==> src/rtl/pc_seq_ctrl.sv <==
// ---------------------------------------------------------------------------
// pc_seq_ctrl
//
// Program-counter sequencer. A three-state FSM (BOOT -> FETCH -> EXEC) issues
// one instruction fetch at a time. The PC is held while a fetch is
// outstanding and while EXEC is stalled. It advances only on the EXEC cycle
// in which stall is low. That update picks jump_target, branch_target or
// pc + 4, in that order of priority.
//
// Optional feature (macro PC_ALIGN_CHECK_EN):
//   defined   - a jump/branch target with bits [1:0] != 0 loads TRAP_VECTOR
//               and raises a one-cycle misalign pulse on the following cycle.
//   undefined - no misalign port; the low two bits of a loaded target are
//               cleared so the PC always stays word aligned.
//
// Parameters
//   instruction_width : width of PC, targets and fetch address
//   RESET_VECTOR      : PC value after reset
//   TRAP_VECTOR       : PC value loaded on a misaligned target
//
// Ports
//   clk            in   single clock, rising edge
//   rst            in   synchronous active-high reset
//   stall          in   hold current instruction and PC in EXEC
//   jump           in   select jump_target (highest priority)
//   jump_target    in   jump destination
//   branch_taken   in   select branch_target
//   branch_target  in   branch destination
//   imem_ack       in   instruction word returned (honoured in FETCH only)
//   imem_req       out  fetch request, high only in FETCH
//   imem_addr      out  fetch address (= pc_addr)
//   pc_addr        out  current PC register
//   pc_next        out  pc_addr + 4, wraps modulo 2^instruction_width
//   instr_valid    out  high in every EXEC cycle
//   misalign       out  misaligned-target pulse (PC_ALIGN_CHECK_EN only)
// ---------------------------------------------------------------------------
module pc_seq_ctrl #(
    parameter int                           instruction_width = 32,
    parameter logic [instruction_width-1:0] RESET_VECTOR      = 32'h0000_0000,
    parameter logic [instruction_width-1:0] TRAP_VECTOR       = 32'h0000_0080
) (
    input  logic                         clk,
    input  logic                         rst,
    input  logic                         stall,
    input  logic                         jump,
    input  logic [instruction_width-1:0] jump_target,
    input  logic                         branch_taken,
    input  logic [instruction_width-1:0] branch_target,
    input  logic                         imem_ack,
    output logic                         imem_req,
    output logic [instruction_width-1:0] imem_addr,
    output logic [instruction_width-1:0] pc_addr,
    output logic [instruction_width-1:0] pc_next,
    output logic                         instr_valid
`ifdef PC_ALIGN_CHECK_EN
    ,
    output logic                         misalign
`endif
);

    typedef enum logic [1:0] {
        BOOT  = 2'd0,
        FETCH = 2'd1,
        EXEC  = 2'd2
    } state_t;

    localparam logic [instruction_width-1:0] PC_STEP  =
        {{(instruction_width-3){1'b0}}, 3'b100};
    localparam logic [instruction_width-1:0] WORD_MSK =
        {{(instruction_width-2){1'b1}}, 2'b00};

    state_t                         r_state;
    state_t                         w_state_next;
    logic [instruction_width-1:0]   r_pc;
    logic [instruction_width-1:0]   w_pc_inc;
    logic [instruction_width-1:0]   w_sel_target;
    logic [instruction_width-1:0]   w_pc_load;
    logic                           w_take;
    logic                           w_advance;

    // Plain binary add: carry out of the top bit is dropped, giving the
    // modulo wrap from the last word back to address zero.
    assign w_pc_inc     = r_pc + PC_STEP;

    // The PC only moves on the EXEC cycle that completes (stall low). All
    // redirect inputs are don't-care at any other time.
    assign w_advance    = (r_state == EXEC) && !stall;
    assign w_take       = jump || branch_taken;
    assign w_sel_target = jump ? jump_target : branch_target;

`ifdef PC_ALIGN_CHECK_EN
    logic w_misaligned;
    logic r_misalign;

    assign w_misaligned = w_take && (w_sel_target[1:0] != 2'b00);
    assign w_pc_load    = w_misaligned ? TRAP_VECTOR  :
                          w_take       ? w_sel_target :
                                         w_pc_inc;

    // Registered so the pulse appears in the cycle after the offending EXEC
    // and lasts exactly one cycle (w_advance cannot be high twice in a row,
    // since EXEC is always followed by FETCH when it completes).
    always_ff @(posedge clk) begin
        if (rst) begin
            r_misalign <= 1'b0;
        end else begin
            r_misalign <= w_advance && w_misaligned;
        end
    end

    assign misalign = r_misalign;
`else
    // Without the check, the target is silently rounded down to a word.
    assign w_pc_load = w_take ? (w_sel_target & WORD_MSK) : w_pc_inc;
`endif

    // State register
    always_ff @(posedge clk) begin
        if (rst) begin
            r_state <= BOOT;
        end else begin
            r_state <= w_state_next;
        end
    end

    // Next-state logic. imem_ack is only looked at in FETCH, so a late ack
    // that lands in BOOT or EXEC has no effect.
    always_comb begin
        w_state_next = r_state;
        case (r_state)
            BOOT:    w_state_next = FETCH;
            FETCH:   w_state_next = imem_ack ? EXEC : FETCH;
            EXEC:    w_state_next = stall ? EXEC : FETCH;
            default: w_state_next = BOOT;
        endcase
    end

    // PC register: unchanged through FETCH, so the request address is stable
    // until the ack is sampled.
    always_ff @(posedge clk) begin
        if (rst) begin
            r_pc <= RESET_VECTOR;
        end else if (w_advance) begin
            r_pc <= w_pc_load;
        end
    end

    // Outputs are decoded straight from the state register. BOOT is the
    // reset state, so imem_req and instr_valid read 0 throughout reset.
    assign imem_req    = (r_state == FETCH);
    assign instr_valid = (r_state == EXEC);
    assign pc_addr     = r_pc;
    assign imem_addr   = r_pc;
    assign pc_next     = w_pc_inc;

endmodule

==> config.mk <==
export PLATFORM = asap7
export DESIGN_NAME = pc_seq_ctrl
export DESIGN_NICKNAME = d
export VERILOG_FILES = /design/src/rtl/pc_seq_ctrl.sv
export SDC_FILE = /design/constraint.sdc
export NUM_CORES = 1
export LEC_CHECK = 0
export ABC_AREA = 1
export BUFFER_PORTS_ARGS = -buffer_cell BUFx2_ASAP7_75t_R
export CORE_MARGIN = 1
export CORE_UTILIZATION = 54
export CORNER = TC
export CTS_CLUSTER_DIAMETER = 10
export DETAILED_ROUTE_END_ITERATION = 8
export GPL_TIMING_DRIVEN = 0
export PLACE_DENSITY = 0.91
export SLEW_MARGIN = 20
export SYNTH_ARGS = -nofsm -noshare
export SYNTH_HDL_FRONTEND = slang
export SYNTH_SLANG_ARGS = --single-unit
==> constraint.sdc <==
# times in ps, capacitances in fF
create_clock -name clk -period 370 [get_ports clk]
set_input_delay 18.5 -clock clk [delete_from_list [all_inputs] [get_ports clk]]
set_output_delay 18.5 -clock clk [all_outputs]
set_load 1 [all_outputs]
# Yosys cells after proc, flatten, opt, wreduce, memory -nomap -nowiden
# Index checks and enable logic that the tools add are counted.
classes:
  reduce_logical: 4
  mux: 5
  addsub: 1
  eq_ne: 2
ops:
  columns: ["op", "count"]
  rows:
  - ["$mux W32", 2]
  - ["$add A32 B3 Y32 const B", 1]
  - ["$pmux W2 S3", 1]
  - ["$mux W2", 2]
  - ["$eq A2 B1 Y1 const B", 1]
  - ["$eq A2 B2 Y1 const B", 1]
  - ["$logic_not A2 Y1", 1]
  - ["$logic_and A1 B1 Y1", 1]
  - ["$logic_not A1 Y1", 1]
  - ["$logic_or A1 B1 Y1", 1]
totals:
  reg_bits: 34
  inputBits: 70
  out_inout_bits: 98
  elab_cells: 14

# Depth between registers and ports, before layout
depth:
  depth_word: 2
  ltp_mapped: 9
  ltp_nobuf: 8

# Worst setup path before layout
# Ideal clock, no wire load.
synth_timing:
  kind: "flip-flop to flip-flop"
  startpoint: "register r_pc[2], in the netlist imem_addr[2]"
  endpoint: "register r_pc[23], in the netlist imem_addr[23]"
  setup_ps: 20.6
  t_required_ps: 349.4
  arrival_time_ps: 238.8
  n_path_buf: 0
  stages_incl_launch_ff: 9
  synth_period_minus_slack_ps: 259.4
  slack_ps: 110.6
  cell_sequence: "DFFHQNx1 -> NOR2x2 -> NAND2x2 -> NOR2x2 -> NAND2x2 -> INVx1 -> NAND2x1 -> NAND3x1 -> AOI21x1"
synth_via:
  elab_chain_len: 2
synth_rtl:
  columns: ["element", "line", "text"]
  rows:
  - ["from (decl)", "74", "logic [instruction_width-1:0] r_pc;"]
  - ["from (signal assigned)", "144", "r_pc <= w_pc_load;"]
  - ["$add A32 B3 Y32", "83", "assign w_pc_inc = r_pc + PC_STEP;"]
  - ["$mux W32", "114", "assign w_pc_load = w_take ? (w_sel_target & WORD_MSK) : w_pc_inc;"]
# No other way between the ends.
# A chain may end at the register's enable or synchronous reset.

# Final worst setup path
layout_timing:
  startpoint: "register r_pc[3], in the netlist imem_addr[3]"
  endpoint: "output port pc_next[19]"
layout_via:
  elab_chain_len: 1
layout_rtl:
  columns: ["element", "line", "text"]
  rows:
  - ["$add A32 B3 Y32", "83", null]
  - ["to (decl)", "53", "output logic [instruction_width-1:0] pc_next,"]
# No other way between the ends.

==> impl_metrics.prom <==
# TYPE chip_impl_metric gauge
chip_impl_info{name="end_kind",value="output pin"} 1
chip_impl_metric{name="floorplan.rows",unit=""} 35
chip_impl_metric{name="power.density",unit="nW/um^2"} 3810
chip_impl_metric{name="seqCellArea",unit="um^2"} 9.35
chip_impl_info{name="grt_setup_unrepaired",value="no"} 1
chip_impl_metric{name="drtPass1Iterations",unit=""} 4
chip_impl_metric{name="p_leak",unit="uW"} 0.0627
chip_impl_metric{name="worst_case_vdd_ir_drop",unit="mV"} 1.22
chip_impl_metric{name="placedInstanceArea",unit="um^2"} 63.2
chip_impl_info{name="yosys-top-cells-area",value="DFFHQNx1, NAND2x1, AOI21x1"} 1
chip_impl_info{name="tritoncts_clock_tree",value="done"} 1
chip_impl_metric{name="hold_ws",unit="ps"} 0.921
chip_impl_metric{name="track_usage",unit="%"} 11.3
chip_impl_metric{name="grt_remaining_overflow",unit=""} 0
chip_impl_info{name="post_synth_most_frequent_cells",value="NAND2x1, INVx1, BUFx2, NOR2x1, AOI21x1"} 1
chip_impl_metric{name="fp.dieW",unit="um"} 11.6
chip_impl_info{name="cpMaxStageDelayCell",value="DFFHQNx1"} 1
chip_impl_metric{name="netlist_instances",unit=""} 471
chip_impl_metric{name="finalHoldViolations",unit=""} 0
chip_impl_metric{name="max_freq",unit="MHz"} 2810
chip_impl_metric{name="design.die.area",unit="um^2"} 134
chip_impl_metric{name="drt-total-wl",unit="mm"} 1.27
chip_impl_metric{name="setup_violations",unit=""} 0
chip_impl_metric{name="timing.critical_path.arrival",unit="ps"} 337
chip_impl_metric{name="area_growth",unit="%"} 30.5
chip_impl_metric{name="wl_m2",unit="um"} 413
chip_impl_metric{name="cts.clk_slew.worst_paths",unit="ps"} 35
chip_impl_metric{name="mean_cell_area_of_the_mapped_netlist",unit="um^2"} 0.105
chip_impl_metric{name="timing.reg2reg.worst_path_depth",unit=""} 8
chip_impl_metric{name="reg2reg_slack",unit="ps"} 87
chip_impl_info{name="run_status",value="finished, final reports clean"} 1
chip_impl_metric{name="via_count",unit=""} 4524
chip_impl_metric{name="dpl.hpwl",unit="mm"} 1.08
chip_impl_metric{name="required_time_at_the_endpoint_of_the_critical_path",unit="ps"} 352
chip_impl_info{name="clockRootBuffer",value="BUFx2"} 1
chip_impl_info{name="timing.critical_path.from",value="imem_addr[3]$_SDFFE_PP0P_"} 1
chip_impl_metric{name="die-height",unit="um"} 11.6
chip_impl_metric{name="worstSkewPairLatency",unit="ps"} 53
chip_impl_metric{name="design.final.nets",unit=""} 720
chip_impl_metric{name="final.min_clock_period",unit="ps"} 355
chip_impl_metric{name="ioPinCount",unit=""} 168
chip_impl_metric{name="cp_bufs_invs",unit=""} 2
chip_impl_info{name="synth_area_leader_cell",value="DFFHQNx1"} 1
chip_impl_metric{name="antenna_violating_nets_post_route",unit=""} 0
chip_impl_metric{name="total_core_area",unit="um^2"} 89.8
chip_impl_metric{name="totalNegativeSetupSlack",unit="ps"} 0
chip_impl_metric{name="routedWlPerCell",unit="um"} 1.76
chip_impl_metric{name="cp_num_cells",unit=""} 8
chip_impl_info{name="hold_start",value="jump_target[10]"} 1
chip_impl_metric{name="multi_input_area",unit="um^2"} 32.7
chip_impl_info{name="worstReg2RegEnd",value="imem_addr[19]$_SDFFE_PP0P_"} 1
chip_impl_metric{name="drive_gt1_share",unit="%"} 48.5
chip_impl_metric{name="h_tree_level_count",unit=""} 2
chip_impl_metric{name="numCtsBuffers",unit=""} 5
chip_impl_info{name="timing_worst_setup_path_type",value="flip-flop to output pin"} 1
chip_impl_metric{name="drv.max_cap_violation_count",unit=""} 0
chip_impl_metric{name="drv_slew",unit=""} 0
chip_impl_info{name="min_path_type",value="input port to flip-flop"} 1
chip_impl_metric{name="num_antenna_cells",unit=""} 0
chip_impl_metric{name="max-slew-margin-rel",unit="%"} 77.4
chip_impl_metric{name="post-cts-setup-buffer-count",unit=""} 0
chip_impl_metric{name="vias_per_cell",unit=""} 6.27
chip_impl_metric{name="slowest_delay",unit="ps"} 79
chip_impl_info{name="critPathTopFamily",value="simple AND/OR/NAND/NOR gates"} 1
chip_impl_info{name="timing.critical_path.cells",value="NOR2x2, NAND2x2, NOR2x2, NAND2x2, INVx1, NAND2x1, AND2x2, BUFx2"} 1
chip_impl_metric{name="route.m4.wl",unit="um"} 153
chip_impl_metric{name="dr.first_iter.drc_count",unit=""} 67
chip_impl_metric{name="final_cell_area",unit="um^2"} 64.6
chip_impl_metric{name="gpl.final_weighted_congestion",unit=""} 0.588
chip_impl_metric{name="grt_first_pass_wirelength",unit="mm"} 2.00
chip_impl_metric{name="synthDominantCellAreaShare",unit="%"} 18.9
chip_impl_info{name="critPathCapture",value="pc_next[19]"} 1
chip_impl_metric{name="final.period_utilization",unit="%"} 96.1
chip_impl_metric{name="synth.ff_latch_count",unit=""} 32
chip_impl_metric{name="post-route-drc-count",unit=""} 0
chip_impl_info{name="critPathLaunchType",value="flip-flop"} 1
chip_impl_metric{name="syn-cell-area",unit="um^2"} 49.5
chip_impl_info{name="r2r-start",value="imem_addr[3]$_SDFFE_PP0P_"} 1
chip_impl_metric{name="num-fill-cells",unit=""} 480
chip_impl_metric{name="fin_util",unit="%"} 71.9
chip_impl_metric{name="synth_seq_area_share",unit="%"} 18.9
chip_impl_metric{name="netlist-cell-type-count",unit=""} 28
chip_impl_metric{name="portBuffers",unit=""} 157
chip_impl_metric{name="clockBufferDepth",unit=""} 2
chip_impl_metric{name="cts_sinks",unit=""} 32
chip_impl_metric{name="grt_pass1_vias",unit=""} 4461
chip_impl_metric{name="max_slew.worst_pin.slew",unit="ps"} 72.3
chip_impl_metric{name="initial_core_util",unit="%"} 55.1
chip_impl_metric{name="crit_fanout",unit=""} 5
chip_impl_metric{name="yosysWarningCount",unit=""} 1
chip_impl_metric{name="grt_start_max_net_pins",unit=""} 11
chip_impl_metric{name="synth-async-reset-ratio",unit="%"} 0
chip_impl_metric{name="m3RoutedLength",unit="um"} 628
chip_impl_metric{name="clock_skew",unit="ps"} 4.79
chip_impl_info{name="postSynth.topFlopCell",value="DFFHQNx1"} 1
chip_impl_info{name="post-synth-top-count-cell",value="NAND2x1"} 1
-- flip-flops by register name, summed over array words and instances, names as in the netlist --
| signal | cells |
|---|---|
| imem_addr | 30 |
| r_state | 2 |
-- cells in the final DEF, fill, tap and decap left out --
cell type    n
NOR2x2       4
DFFHQNx1    31
OR2x2        7
OR2x4        1
AND4x1       1
OAI21x1     11
AO221x1      1
NOR3x1       7
AND3x1       2
INVx1       71
NAND3x1      9
INVx3        1
NOR2x1      43
NAND2x2      5
NAND2x1     85
AOI221x1     1
AOI21x1     37
TIELOx1      6
BUFx4f       3
AO31x2       2
AO21x1      30
DFFHQNx2     1
OA21x2       3
BUFx2      225
BUFx3        1
INVx2        1
AND2x2      17
XOR2x2      16
BUFx6f       1
OA211x2     28
-- worst register-to-register path, stage delays in order (launching register included) --
cell and delay [ps]:
DFFHQNx1 79, NOR2x2 28, NAND2x2 33, NOR2x2 31
NAND2x2 26, INVx1 24, NAND2x1 23, NAND3x1 14
AOI21x1 14
-- report_power, final --
part | leakage [uW] | total (uW) | switching [uW] | internal (uW)
combinational | 0.0549 | 70.0 | 33.8 | 36.1
sequential | 0.00710 | 112 | 5.34 | 107
clock | 0.000691 | 63.7 | 39.0 | 24.7
-- layout make-up --
cell class              count  share of cell area, %
plain buffers              56                   6.52
multi-input cells         310                   50.7
repair buffers            167                   18.8
clock buffers               7                  0.925
well taps                  70                   3.16
flip-flops and latches     32                   14.5
clock inverters             1                  0.113
inverters                  72                   4.90
tie cells                   6                  0.406
-- what timing repair did --
item,4_1_cts,5_1_grt
hold endpoints to repair,2,5
hold buffers,3,7
gates resized for setup,0,1
setup endpoints to repair,0,3
-- stage by stage --
step	power, uW	setup WS, ps	instances
floorplan	157	111	476
global placement	184	81.8	703
detailed placement	185	75.4	703
CTS	244	12.3	714
global route	253	2.29	721
finish	246	14.5	721
-- per-layer routing --
metal,track usage [%],vias to the layer above,part of all wire [%]
M7,0,-,0
M6,0,0,0
M5,3.97,0,5.9
M4,4.55,107,12
M3,24.3,314,49
M2,22.1,2301,33
M1,-,1802,-
-- kinds of logic (layout without fill, tap and decap cells) --
kind of cell    Yosys count  after routing  synth area share [%]
compound gates          113            113                  25.5
other cells               1              6                0.0884
xor+xnor                 16             16                  5.18
simple gates            181            181                  35.5
flops                    32             32                  18.9
buf+inv                 128            303                  14.9
-- worst min path at each step --
stage | endpoint | depth (start not counted)
4_1_cts | imem_addr[5]$_SDFFE_PP0P_ | 4
5_1_grt | imem_addr[10]$_SDFFE_PP0P_ | 4
2_1_floorplan | r_state[1]$_SDFF_PP0_ | 2
3_5_place_dp | r_state[1]$_SDFF_PP0_ | 3
3_3_place_gp | r_state[1]$_SDFF_PP0_ | 3
6_report | imem_addr[10]$_SDFFE_PP0P_ | 4
Power figures use the tool's default switching activity.
